--- src/rtl/div16_seq.sv ---
// rtl/div16_seq.sv - sequential fp16 restoring divider, one quotient bit per clock
// Truncating quotient; zero operands are the only special class, no NaN/Inf/denormals.
module div16_seq #(
    parameter int tam = 16
) (
    input  logic           clk,
    input  logic           rst,
    input  logic           start,
    input  logic [tam-1:0] a,
    input  logic [tam-1:0] b,
    output logic [tam-1:0] result,
    output logic           done,
    output logic           busy,
    output logic           dbz,
    output logic           ovf
);

    typedef enum logic [1:0] {S_IDLE, S_DIV, S_NORM} state_t;

    state_t      r_state;
    state_t      w_next;
    logic [3:0]  r_cnt;
    logic [11:0] r_rem;
    logic [10:0] r_div;
    logic [11:0] r_q;
    logic        r_sign;
    logic [4:0]  r_ea;
    logic [4:0]  r_eb;
    logic        r_az;
    logic        r_bz;
    logic [15:0] r_result;
    logic        r_done;
    logic        r_busy;
    logic        r_dbz;
    logic        r_ovf;

    logic        w_load;
    logic        w_step;
    logic        w_busy_nxt;
    logic        w_done_nxt;
    logic        w_qbit;
    logic [11:0] w_sub;
    logic signed [6:0] w_e_hi;
    logic signed [6:0] w_e;
    logic [9:0]  w_mant;
    logic [15:0] w_res;
    logic        w_dbz;
    logic        w_ovf;

    always_ff @(posedge clk) begin
        if (rst) r_state <= S_IDLE;
        else     r_state <= w_next;
    end

    always_comb begin
        w_next = r_state;
        case (r_state)
            S_IDLE:  if (start) w_next = S_DIV;
            S_DIV:   if (r_cnt == 4'd11) w_next = S_NORM;
            S_NORM:  w_next = S_IDLE;
            default: w_next = S_IDLE;
        endcase
    end

    always_comb begin
        w_load     = (r_state == S_IDLE) && start;
        w_step     = (r_state == S_DIV);
        w_busy_nxt = (w_next != S_IDLE);
        w_done_nxt = (r_state == S_NORM);
    end

    // r stays below 2*d, so the shifted partial remainder always fits in 12 bits
    always_comb begin
        w_qbit = (r_rem >= {1'b0, r_div});
        w_sub  = w_qbit ? (r_rem - {1'b0, r_div}) : r_rem;
    end

    always_comb begin
        w_e_hi = $signed({2'b00, r_ea}) - $signed({2'b00, r_eb}) + 7'sd15;
        w_e    = r_q[11] ? w_e_hi : (w_e_hi - 7'sd1);
        w_mant = r_q[11] ? r_q[10:1] : r_q[9:0];
        w_res  = {r_sign, w_e[4:0], w_mant};
        w_dbz  = 1'b0;
        w_ovf  = 1'b0;
        if (r_bz) begin
            w_res = {r_sign, 5'h1F, 10'h000};
            w_dbz = 1'b1;
        end else if (r_az) begin
            w_res = 16'h0000;
        end else if (w_e <= 7'sd0) begin
            w_res = 16'h0000;
        end else if (w_e >= 7'sd31) begin
            w_res = {r_sign, 5'h1F, 10'h000};
            w_ovf = 1'b1;
        end
    end

    always_ff @(posedge clk) begin
        if (rst) begin
            r_cnt    <= 4'd0;
            r_rem    <= 12'd0;
            r_div    <= 11'd0;
            r_q      <= 12'd0;
            r_sign   <= 1'b0;
            r_ea     <= 5'd0;
            r_eb     <= 5'd0;
            r_az     <= 1'b0;
            r_bz     <= 1'b0;
            r_result <= 16'h0000;
            r_done   <= 1'b0;
            r_busy   <= 1'b0;
            r_dbz    <= 1'b0;
            r_ovf    <= 1'b0;
        end else begin
            r_done <= w_done_nxt;
            r_busy <= w_busy_nxt;
            if (w_load) begin
                r_cnt  <= 4'd0;
                r_rem  <= {2'b01, a[9:0]};
                r_div  <= {1'b1, b[9:0]};
                r_q    <= 12'd0;
                r_sign <= a[15] ^ b[15];
                r_ea   <= a[14:10];
                r_eb   <= b[14:10];
                r_az   <= (a[14:0] == 15'd0);
                r_bz   <= (b[14:0] == 15'd0);
            end else if (w_step) begin
                r_rem <= w_sub << 1;
                r_q   <= {r_q[10:0], w_qbit};
                r_cnt <= (r_cnt == 4'd11) ? 4'd0 : (r_cnt + 4'd1);
            end
            if (r_state == S_NORM) begin
                r_result <= w_res;
                r_dbz    <= w_dbz;
                r_ovf    <= w_ovf;
            end
        end
    end

    assign result = r_result;
    assign done   = r_done;
    assign busy   = r_busy;
    assign dbz    = r_dbz;
    assign ovf    = r_ovf;

endmodule

--- config.mk ---
export PLATFORM = ihp-sg13g2
export DESIGN_NAME = div16_seq
export DESIGN_NICKNAME = d
export VERILOG_FILES = /design/src/rtl/div16_seq.sv
export SDC_FILE = /design/constraint.sdc
export NUM_CORES = 1
export LEC_CHECK = 0
export BUFFER_PORTS_ARGS = -buffer_cell sg13g2_buf_2
export CAP_MARGIN = 20
export CORE_MARGIN = 22
export CORE_UTILIZATION = 35
export DETAILED_ROUTE_END_ITERATION = 10
export GPL_TIMING_DRIVEN = 0
export HOLD_SLACK_MARGIN = 0.1
export PLACE_DENSITY = 0.56
export SLEW_MARGIN = 20
export SYNTH_ARGS = -nofsm -noshare
export SYNTH_HDL_FRONTEND = slang
export SYNTH_SLANG_ARGS = --single-unit
--- constraint.sdc ---
create_clock -name clk -period 3.7 [get_ports clk]
set_input_delay 0.74 -clock clk [delete_from_list [all_inputs] [get_ports clk]]
set_output_delay 0.74 -clock clk [all_outputs]
set_load 0.1 [all_outputs]
==> Word level (Yosys, flattened, before mapping) <==
Cells that the tools add are included.
{ "classes": {"addsub": 5, "order_cmp": 3, "eq_ne": 3, "muxes": 18, "bitwise_logic": 1, "reduce_logical": 7} }
{ "op_table": {"columns": ["op", "count"], "rows": [
  ["$mux 16", 3],
  ["$mux 11", 3],
  ["$logic_not 15->1", 2],
  ["$mux 15", 1],
  ["$ge 12x11->1", 1],
  ["$sub 11x11->11", 1],
  ["$mux 10", 1],
  ["$add 6x5->7 const B", 1],
  ["$ge 7x6->1 const B", 1],
  ["$le 7x1->1 const B", 1],
  ["$mux 7", 1],
  ["$sub 7x2->7 const B", 1],
  ["$sub 5x5->6", 1],
  ["$mux 1", 5],
  ["$add 4x1->4 const B", 1],
  ["$eq 4x4->1 const B", 1],
  ["$mux 2", 2],
  ["$mux 4", 1],
  ["$pmux 2 s2", 1],
  ["$reduce_bool 2->1", 2],
  ["$eq 2x1->1 const B", 1],
  ["$eq 2x2->1 const B", 1],
  ["$logic_not 2->1", 1],
  ["$reduce_or 2->1", 1],
  ["2 further kinds", 2]
]} }
{ "word_totals": {"regBits": 74, "in_bits": 35, "out_inout_bits": 20, "elab_cells": 53} }

==> Longest topological paths before layout <==
Gate-level depths: netlist (run 1).
{ "logic_depth": {"depth_word": 9, "depth_mapped": 11, "mapped_depth_nobuf": 9} }

==> Worst setup path after synthesis (run 1) <==
OpenSTA, ideal clock, no wires.
{ "synth_timing": {"path_kind": "register -> register", "startpoint": "reg r_eb[0]", "endpoint": "reg r_result[0], in the netlist result[0]", "setup_time_ns": 0.119, "t_arrival_ns": 1.518, "t_required_ns": 3.581, "path_slack_ns": 2.063, "stages_incl_launch_ff": 11, "path_cell_list": "dfrbpq_1 -> buf_16 -> nor2b_2 -> a21o_2 -> xnor2_1 -> nand3b_1 -> a221oi_1 -> a221oi_1 -> o21ai_1 -> nor4_2 -> a21o_1"} }
{ "synth_via": {"elab_chain_cells": 9} }
{ "synth_rtl": {"columns": ["element", "line_no", "source"], "rows": [
  ["from (decl)", "28", "logic [4:0] r_eb;"],
  ["from (signal assigned)", "124", "r_eb <= b[14:10];"],
  ["$sub 5x5->6 (*)", "79", "w_e_hi = $signed({2'b00, r_ea}) - $signed({2'b00, r_eb}) + 7'sd15;"],
  ["$add 6x5->7 (*)", "79", null],
  ["$sub 7x2->7", "80", "w_e = r_q[11] ? w_e_hi : (w_e_hi - 7'sd1);"],
  ["$mux 7 (*)", "80", null],
  ["$ge 7x6->1", "92", "end else if (w_e >= 7'sd31) begin"],
  ["$mux 15", "92", null],
  ["$mux 16 (*)", "90", "end else if (w_e <= 7'sd0) begin"],
  ["$mux 16 (*)", "88", "end else if (r_az) begin"],
  ["$mux 16 (*)", "85", "if (r_bz) begin"],
  ["to (signal assigned)", "133", "r_result <= w_res;"],
  ["to (decl)", "31", "logic [15:0] r_result;"]
]} }
Every way passes the cells marked *; elsewhere a longest branch is shown, timed or not.
A chain may end at the register's enable or synchronous reset.

==> Worst setup path in the final report (run 1) <==
{ "layout_timing": {"startpoint": "reg r_rem[4]", "endpoint": "reg r_rem[9]"} }
{ "layout_via": {"elab_chain_cells": 4} }
{ "layout_rtl": {"columns": ["element", "line_no", "source"], "rows": [
  ["from (decl)", "23", "logic [11:0] r_rem;"],
  ["from (signal assigned)", "119", "r_rem <= {2'b01, a[9:0]};"],
  ["from (signal assigned)", "128", "r_rem <= w_sub << 1;"],
  ["$sub 11x11->11 / $ge 12x11->1 (equally long branches)", "75, 74", null],
  ["$mux 11 (*)", "75", "w_sub = w_qbit ? (r_rem - {1'b0, r_div}) : r_rem;"],
  ["$mux 11 (*)", "127", "end else if (w_step) begin"],
  ["$mux 11 (*)", "117", "if (w_load) begin"]
]} }
Every way passes the cells marked *; elsewhere a longest branch is shown, timed or not. The select of a mux whose other input is x is not followed.

==> results of run 1 <==
[layer usage]
layer / track usage [%] / share of wire, % / vias to the layer above
Metal2: 14.7 / 51 / 1694
Metal1: - / - / 2101
Metal4: 0.128 / 2.4 / 0
Metal3: 9.85 / 47 / 70
Metal5: 0 / 0 / -
[synth_stat cells (all sizes together)]
cell	n
and2	16
mux2	14
nand2	86
nand4	4
or2	4
nor2b	14
tiehi	1
xnor2	19
nor3	21
or4	2
nand3b	6
inv	27
xor2	9
and3	3
buf	31
nor2	29
nand3	5
a221oi	13
o21ai	32
a21o	15
dfrbpq	74
a22oi	8
nor4	12
and4	2
nand2b	14
or3	2
a21oi	53
[cell type report]
| cell class | instances | share of cell area [%] |
|---|---|---|
| multi-input cells | 383 | 38.5 |
| clock inverters | 6 | 0.328 |
| flip-flops and latches | 74 | 36.5 |
| plain buffers | 31 | 3.69 |
| clock buffers | 17 | 7.54 |
| repair buffers | 77 | 6.61 |
| tie cells | 74 | 5.40 |
| inverters | 27 | 1.48 |
[power by group through the flow]
stage | clock (mW) | sequential (mW) | combinational [mW]
4_1_cts | 0.954 | 1.14 | 0.279
3_5_place_dp | 0 | 1.15 | 0.277
5_1_grt | 0.988 | 1.14 | 0.310
2_1_floorplan | 0 | 1.15 | 0.203
6_report | 0.935 | 1.14 | 0.280
3_3_place_gp | 0 | 1.15 | 0.267
[cell families (layout without fill, tap and decap cells)]
logic type             Yosys count  after routing  share of synthesized area [%]
multiplexers                    14             14                           3.19
flip-flops                      74             74                           45.5
XOR/XNOR                        28             28                           5.10
AND/OR/NAND/NOR                220            220                           24.1
AO/OA/AOI/OAI                  121            121                           15.6
buffers and inverters           58            158                           6.44
other                            1             74                         0.0910
[worst min-delay path, delay by kind of cell (launching register included)]
family | cells | cell delay, ps
flip-flops | 1 | 180
AO/OA/AOI/OAI | 1 | 50
AND/OR/NAND/NOR | 1 | 30
[worst max-delay path by stage]
stage,startpoint,to,slack (ps),depth (start not counted)
after global routing,r_eb[1],result[1],1590,10
after CTS,r_div[1],r_rem[9],1730,11
after detailed placement,rst,r_div[0],1660,8
after floorplan,r_eb[0],result[0],2060,10
final,r_rem[4],r_rem[9],1750,13
after global placement,r_eb[0],result[8],1790,10
[through the flow]
stage | area, sq um | setup WS, ps | instances
floorplan | 8500 | 2060 | 589
global placement | 8990 | 1790 | 643
detailed placement | 9160 | 1660 | 666
CTS | 9940 | 1730 | 689
global route | 9940 | 1590 | 689
finish | 9940 | 1750 | 689
[flip-flops by register name, indices dropped and copies added (netlist names)]
name,flops
done,1
ovf,1
r_az,1
r_ea,5
r_cnt,4
result,16
r_rem,12
r_eb,5
r_div,11
r_bz,1
r_state,2
r_sign,1
r_q,12
dbz,1
busy,1
==> summary.txt, run 1 <==
critical path data arrival time: 2120 ps
final hold viol count: 0
hold-fix buffers at CTS: 0
Tapcells: 0
Worst Hold Launch: result[15]
switching pwr: 0.460 mW
die width: 195 microns
clk root buf: buf_8
relative slew slack: 84.7%
CTS resizes: 0
Post-Synthesis Cell Area: 7970 sq um
Setup CP Type: reg2reg
Sum Neg Setup Slack: 0 ps
Register Area: 3630 sq um
Critical path buffers and inverters: 4
Syn. warnings: 1
Synth-to-Final Area Change: 24.7%
Total GRT Usage: 6.03%
GRT overflow: 0
fraction of layout cells with a size suffix above 1: 12.8%
CTS sink count: 74
clk_skew: 7.64 ps
Sequential Power Share: 48.4%
DRC: 0
Combinational Power Share: 11.9%
Clock Latency Late Sink: 300 ps
WL per Instance: 24.0 microns
Top Family by Delay on Critical Path: simple AND/OR/NAND/NOR gates
Distinct cells, synth: 39
Setup-failing EPs final: 0
initial DRC count: 218
sequential fraction of the synthesis area: 45.5%
top cells by area, synth: dfrbpq_1, nand2_1, a21oi_1, o21ai_1, xnor2_1
drt pass-1 iters: 4
Metal2 wire length: 8420 microns
Final ANT Viol Nets: 0
failing checks: max-fanout violations
gpl congestion: 0.528
Hold Path Cell Cnt: 2
vias in the first global route: 4,011
max-fanout violation count: 1
Max Cap Viol: 0
Metal3 wire len: 7750 microns
period utilization: 52.7%
actual slew at the worst max-slew pin: 384 ps
HP Class: reg2reg
Die Span Y: 195 microns
largest net degree at the start of global routing: 17
Critical Path End Type: flip-flop
first-pass GRT wire length: 26,100 microns
Core Rows: 39
final slew viol count: 0
Port-buffer cells: 54
Hold Crit Endpoint: result[15]
maximum clock path buffer count: 2
routed wire length: 16,600 microns
Vias per Instance: 5.61
LEAKAGE: 818 nW
Util after Layout: 44.7%
post-DP HPWL: 13,000 microns
Core ar.: 22,200 sq um
Multi-input gate area: 3830 sq um
Reg-to-Reg End: r_rem[9]
Power Density: 237 nW/um^2
Worst path slowest cell: or4_1
initial antenna violation count: 0
die area: 38,000 sq um
CP max FO: 8
Fillers: 1,368
Metal4 wire length: 394 microns
Ant. Diodes: 0
CTS tree: done
Worst-path clk slew: 30 ps
leading area contributor after synthesis: dfrbpq_1
crit path time final: 1950 ps
nets: 720
cts bufs inserted: 17
total number of H-tree levels: 4
#FFs+latches synth: 74
worst flop-to-flop path startpoint: r_rem[4]
RSZ-0062 raised after global routing: no
routed via count: 3,865
most used cell, CP: buf_1
Peak VDD IR: 4.44 mV
Final Total Pwr: 2.36 mW
Pint: 1.89 mW
crit path launch type: flip-flop
crit path cell chain: buf_1 -> buf_1 -> nor2b_1 -> nor3_1 -> nand3_1 -> or4_1 -> and3_1 -> buf_2 -> nor2_2 -> buf_1 -> a21oi_1 -> or4_1 -> a21oi_1
status: finished, violations left
commonest cells after routing, fill and taps aside: nand2_1, dfrbpq_1, tiehi
R2R depth: 13
Ports: 55
reg2reg setup slack: 1750 ps
CP max stage delay: 220 ps
Critical Path RT: 3870 ps
Cells after Synth: 516
most common cell after layout, fill and taps aside: nand2_1
Sw Share: 19.5%
highest clock rate: 513 MHz
postcts setup bufs: 0
Initial Util: 35.9%
Fin Hold WS: 298 ps
Syn Area/Cell: 15.5 sq um
share of Yosys cell area claimed by the top area cell type: 45.5%
Clk pwr share: 39.7%
No activity file was read; power rests on OpenSTA's default activity.
==> run 2, diff against run 1 <==
==> constraint.sdc (replaced) <==
create_clock -name clk -period 1.87 [get_ports clk]
set_input_delay 0.374 -clock clk [delete_from_list [all_inputs] [get_ports clk]]
set_output_delay 0.374 -clock clk [all_outputs]
set_load 0.1 [all_outputs]
==> run 2 against run 1 <==
The run still ends with max-fanout violations unresolved. Hold slack worse by 45 ps. Die area did not move. Setup slack lost 1700 ps. Wire length rose by 0.83%. Largest cell class unchanged.
==> summary.txt, run 2 (synthesis results as in run 1) <==
Peak VDD IR: 6.63 mV (+49%)
CTS sink count: 74 (unchanged)
HP Class: in2reg
Placed Area: 9160 sq um (unchanged)
die width: 195 microns (unchanged)
initial antenna violation count: 0 (unchanged)
Core Rows: 39 (unchanged)
drt pass-1 iters: 4 (unchanged)
commonest cells after routing, fill and taps aside: nand2_1, tiehi, dfrbpq_1
R2R depth: 10 (-3)
crit path time final: 1780 ps (-168 ps)
nets: 728 (+1.1%)
Die Span Y: 195 microns (unchanged)
flip-flop count of the largest register, all copies and words added: 16 (unchanged)
Clock Latency Late Sink: 300 ps (about the same)
WL per Instance: 24.0 microns (-0.33%)
CP max FO: 7 (-1)
final hold viol count: 0 (unchanged)
failing checks: max-fanout violations
routed wire length: 16,700 microns (+0.83%)
fin area: 10,000 sq um (+0.99%)
Total GRT Usage: 6.05% (+0.025 points)
Ant. Diodes: 0 (unchanged)
CTS tree: done
Worst Hold Launch: b[3]
Ports: 55 (unchanged)
fin cells: 697 (+1.2%)
Power Density: 467 nW/um^2 (+97%)
first-pass GRT wire length: 26,200 microns (+0.47%)
fraction of layout cells with a size suffix above 1: 13.8% (+1.0 points)
max-fanout violation count: 1 (unchanged)
Tapcells: 0 (unchanged)
Max Cap Viol: 0 (unchanged)
cts bufs inserted: 17 (unchanged)
Fillers: 1,370 (+0.15%)
Worst-path clk slew: 30 ps (about the same)
routed via count: 3,917 (+1.3%)
reg2reg setup slack: 90 ps (-1660 ps)
Reg-to-Reg End: r_rem[9]
total number of H-tree levels: 4 (unchanged)
Initial Util: 35.9% (unchanged)
clk_skew: 6.97 ps (-0.677 ps)
Core ar.: 22,200 sq um (unchanged)
LEAKAGE: 812 nW (-0.79%)
crit path launch type: flip-flop
post-DP HPWL: 13,000 microns (unchanged)
Setup-failing EPs final: 0 (unchanged)
gpl congestion: 0.528 (unchanged)
Critical Path RT: 2040 ps (-1830 ps)
Critical Path End Type: flip-flop
most common cell after layout, fill and taps aside: nand2_1
actual slew at the worst max-slew pin: 420 ps (+35.5 ps)
final slew viol count: 0 (unchanged)
Util after Layout: 45.2% (+0.44 points)
worst setup path endpoint: r_rem[9]
placed insts: 666 (unchanged)
CP startpoint: r_div[1]
worst flop-to-flop path startpoint: r_div[1]
maximum clock path buffer count: 2 (unchanged)
period utilization: 95.3% (+43 points)
largest net degree at the start of global routing: 17 (unchanged)
Fin Hold WS: 253 ps (-44.6 ps)
Vias per Instance: 5.62 (+0.18%)
relative slew slack: 83.3% (-1.4 points)
Final ANT Viol Nets: 0 (unchanged)
GRT overflow: 0 (unchanged)
Synth-to-Final Area Change: 25.9%
DRC: 0 (unchanged)
status: finished, violations left
initial DRC count: 232 (+6.4%)
Final Total Pwr: 4.69 mW (+99%)
vias in the first global route: 4,025 (+0.35%)
Port-buffer cells: 54 (unchanged)
die area: 38,000 sq um (unchanged)
critical path data arrival time: 1950 ps (-170 ps)
Setup CP Type: reg2reg
hold-fix buffers at CTS: 0 (unchanged)
highest clock rate: 561 MHz (+9.4%)
clk root buf: buf_8
-- run 2: worst min path at each step --
stage / endpoint / cells past startpoint
floorplan: result[15] / 2
global placement: result[15] / 2
detailed placement: result[15] / 2
CTS: r_div[3] / 3
global route: r_eb[1] / 3
finish: r_div[3] / 3
-- run 2: layout make-up --
type | count | area, sq um | area share, %
Multi-Input combinational cell | 383 | 3840 | 38.3
Sequential cell | 74 | 3630 | 36.1
Clock inverter | 6 | 32.7 | 0.325
Tie cell | 74 | 537 | 5.35
Inverter | 27 | 147 | 1.46
Timing Repair Buffer | 86 | 748 | 7.44
Clock buffer | 17 | 749 | 7.46
Buffer | 30 | 357 | 3.56
-- run 2: critical path, stage by stage (launching register included) --
cell and delay [ps]:
dfrbpq_1 210, nand2b_1 120, a221oi_1 240, nor3_2 160
or4_1 220, and3_2 150, nor2_2 100, buf_8 110
a21oi_1 60, or4_1 210, a21oi_1 70
-- run 2: power breakdown --
group	internal, mW	switching, mW
clock	1.29	0.561
combinational	0.260	0.320
sequential	2.22	0.0370
-- run 2: metal layers --
layer / up-vias / share of wire, % / wire [microns] / global-route usage (%)
Metal2: 1712 / 51 / 8580 / 14.8
Metal5: - / 0.13 / 21 / 0
Metal4: 4 / 2.4 / 407 / 0.128
Metal3: 88 / 46 / 7690 / 9.86
Metal1: 2113 / - / - / -
-- run 2: metrics by stage --
step                      TNS [ps]  setup slack, ps
after global routing         -22.0            -22.0
final                            0             88.3
after detailed placement      -501            -71.0
after global placement        -337            -41.4
after floorplan                  0              233
after CTS                        0             23.6
-- run 2: timing repair --
action,4_1_cts,5_1_grt
pin swaps,3,8
endpoints found under the setup margin,13,14
gates resized for setup,4,8
setup buffers,2,7
gates cloned,0,0
hold endpoints to repair,0,0
==> run 3, diff against run 2 <==
--- a/config.mk
+++ b/config.mk
@@ -7,6 +7,7 @@
 export LEC_CHECK = 0
 export BUFFER_PORTS_ARGS = -buffer_cell sg13g2_buf_2
 export CAP_MARGIN = 20
+export CORE_ASPECT_RATIO = 0.9
 export CORE_MARGIN = 22
 export CORE_UTILIZATION = 35
 export DETAILED_ROUTE_END_ITERATION = 10
==> run 3 against run 2 <==
The flow still finishes with violations (max-fanout violations). Hold slack gained 10 ps. Critical path depth fell by 1. First-iteration DRC count down 17%. Sequential cell count is the same.
==> summary.txt, run 3 (synthesis results as in run 1) <==
status: finished, violations left
failing checks: max-fanout violations
reg2reg setup slack: 110 ps (+30 ps)
crit path launch type: flip-flop
clk root buf: buf_8
total number of H-tree levels: 4 (unchanged)
Reg-to-Reg End: r_rem[7]
die width: 203 microns (+4.2%)
Port-buffer cells: 54 (unchanged)
most common cell after layout, fill and taps aside: nand2_1
CP max FO: 6 (-1)
RSZ-0062 raised after global routing: no
cts bufs inserted: 17 (unchanged)
die area: 38,000 sq um (about the same)
drt pass-1 iters: 4 (unchanged)
Hold Crit Endpoint: r_div[4]
Final ANT Viol Nets: 0 (unchanged)
Clock Latency Late Sink: 300 ps (about the same)
Core Rows: 37 (-5.1%)
Die Span Y: 187 microns (-4.0%)
Ant. Diodes: 0 (unchanged)
period utilization: 93.9% (-1.4 points)
Initial Util: 35.9% (about the same)
flip-flop count of the largest register, all copies and words added: 16 (unchanged)
crit path cell chain: nand2b_1 -> a221oi_1 -> nor3_2 -> nor2_1 -> o21ai_1 -> a221oi_1 -> xnor2_1 -> mux2_1 -> nor3_1
Critical Path End Type: flip-flop
actual slew at the worst max-slew pin: 461 ps (+41.0 ps)
hold-fix buffers at CTS: 0 (unchanged)
Setup CP Type: reg2reg
Vias per Instance: 5.64 (+0.42%)
Metal3 wire len: 7950 microns (+3.4%)
Worst-path clk slew: 30 ps (about the same)
Critical path buffers and inverters: 0 (-1)
Setup-failing EPs final: 0 (unchanged)
commonest cells after routing, fill and taps aside: nand2_1, dfrbpq_1, tiehi
maximum clock path buffer count: 2 (unchanged)
CTS tree: done
routed wire length: 16,600 microns (-0.34%)
fin cells: 693 (-0.57%)
crit path time final: 1760 ps (-26.5 ps)
Total GRT Usage: 6.09% (+0.036 points)
Metal4 wire length: 269 microns (-34%)
first-pass GRT wire length: 25,900 microns (-1.3%)
CTS sink count: 74 (unchanged)
Power Density: 467 nW/um^2 (about the same)
LEAKAGE: 811 nW (about the same)
WL per Instance: 24.0 microns (+0.24%)
final slew viol count: 0 (unchanged)
gpl congestion: 0.512 (-2.9%)
vias in the first global route: 4,023 (-0.050%)
post-DP HPWL: 13,100 microns (+1.3%)
final hold viol count: 0 (unchanged)
HP Class: in2reg
Worst path slowest cell: dfrbpq_1
Top Family by Delay on Critical Path: compound AO/OA/AOI/OAI gates
Core ar.: 22,200 sq um (about the same)
Fin Hold WS: 263 ps (+10.1 ps)
Hold Path Cell Cnt: 3 (unchanged)
highest clock rate: 570 MHz (+1.5%)
relative slew slack: 81.6% (-1.6 points)
max-fanout violation count: 1 (unchanged)
clk_skew: 11.6 ps (+4.68 ps)
nets: 724 (-0.55%)
R2R depth: 9 (-1)
Synth-to-Final Area Change: 25.5%
setup ws final: 115 ps (+26.5 ps)
Ports: 55 (unchanged)
CP max stage delay: 210 ps (-30 ps)
most used cell, CP: a221oi_1
largest net degree at the start of global routing: 17 (unchanged)
Peak VDD IR: 16.5 mV (+150%)
Worst Hold Launch: b[4]
Final Total Pwr: 4.67 mW (-0.35%)
Fillers: 1,380 (+0.73%)
initial antenna violation count: 0 (unchanged)
Max Cap Viol: 0 (unchanged)
fraction of layout cells with a size suffix above 1: 13.3% (-0.50 points)
DRC: 0 (unchanged)
worst flop-to-flop path startpoint: r_div[1]
placed insts: 666 (unchanged)
Tapcells: 0 (unchanged)
Register Area: 3630 sq um (about the same)
critical path data arrival time: 1910 ps (-40 ps)
Critical Path RT: 2030 ps (about the same)
Multi-input gate area: 3830 sq um (-0.28%)
post-place setup slack: -68.6 ps (+2.42 ps)
initial DRC count: 193 (-17%)
Sum Neg Setup Slack: 0 ps (unchanged)
Metal2 wire length: 8420 microns (-1.8%)
routed via count: 3,911 (-0.15%)
GRT overflow: 0 (unchanged)
==> run 3: changes by cell type in the layout (fill, tap and decap cells not counted), sizes merged <==
cell  delta
buf      -4
==> run 3: repair_timing <==
| item | CTS | global route |
|---|---|---|
| gates resized for setup | 4 | 4 |
| setup buffers | 1 | 3 |
| pin swaps | 1 | 6 |
| endpoints found under the setup margin | 13 | 14 |
==> run 3: worst max-delay path by stage <==
| stage | startpoint | endpoint | slack, ps | cells after the start |
|---|---|---|---|---|
| after floorplan | r_eb[0] | result[0] | 230 | 10 |
| after global placement | r_eb[0] | result[8] | -40 | 10 |
| after detailed placement | r_eb[0] | result[8] | -70 | 11 |
| after CTS | r_rem[4] | r_rem[9] | 10 | 13 |
| after global routing | r_eb[0] | result[8] | 0.2 | 11 |
| final | r_div[1] | r_rem[7] | 110 | 9 |
==> run 3: area by class of cell <==
cell class                      count  share of cell area [%]
Multi-Input combinational cell    383                    38.3
Sequential cell                    74                    36.2
Clock buffer                       17                    7.49
Timing Repair Buffer               81                    7.11
Tie cell                           74                    5.37
Buffer                             31                    3.72
Inverter                           27                    1.47
Clock inverter                      6                   0.326
==> run 3: power by group <==
part           internal, mW  switching (mW)
combinational         0.260           0.317
sequential             2.22          0.0375
clock                  1.29           0.548
total                  3.77           0.902
==> run 3: metal layers <==
| metal | up-vias | track usage [%] | part of all wire, % |
|---|---|---|---|
| Metal1 | 2111 | - | - |
| Metal2 | 1738 | 14.5 | 51 |
| Metal3 | 62 | 10.4 | 48 |
| Metal4 | 0 | 0 | 1.6 |
| Metal5 | - | 0 | 0 |
==> run 3: stage by stage <==
stage	cell area (sq um)	utilization, %
global placement	8990	40.5
floorplan	8500	-
global route	10000	45.0
CTS	9970	44.9
detailed placement	9160	41.2
finish	10000	45.0
==> run 3: worst reg2reg max path: cells and delay by family, from the launching register on <==
family          cells  stage delay (ps)
compound gates      3              550
xor+xnor            1              140
flops               1              210
mux                 1              180
simple gates        4              530
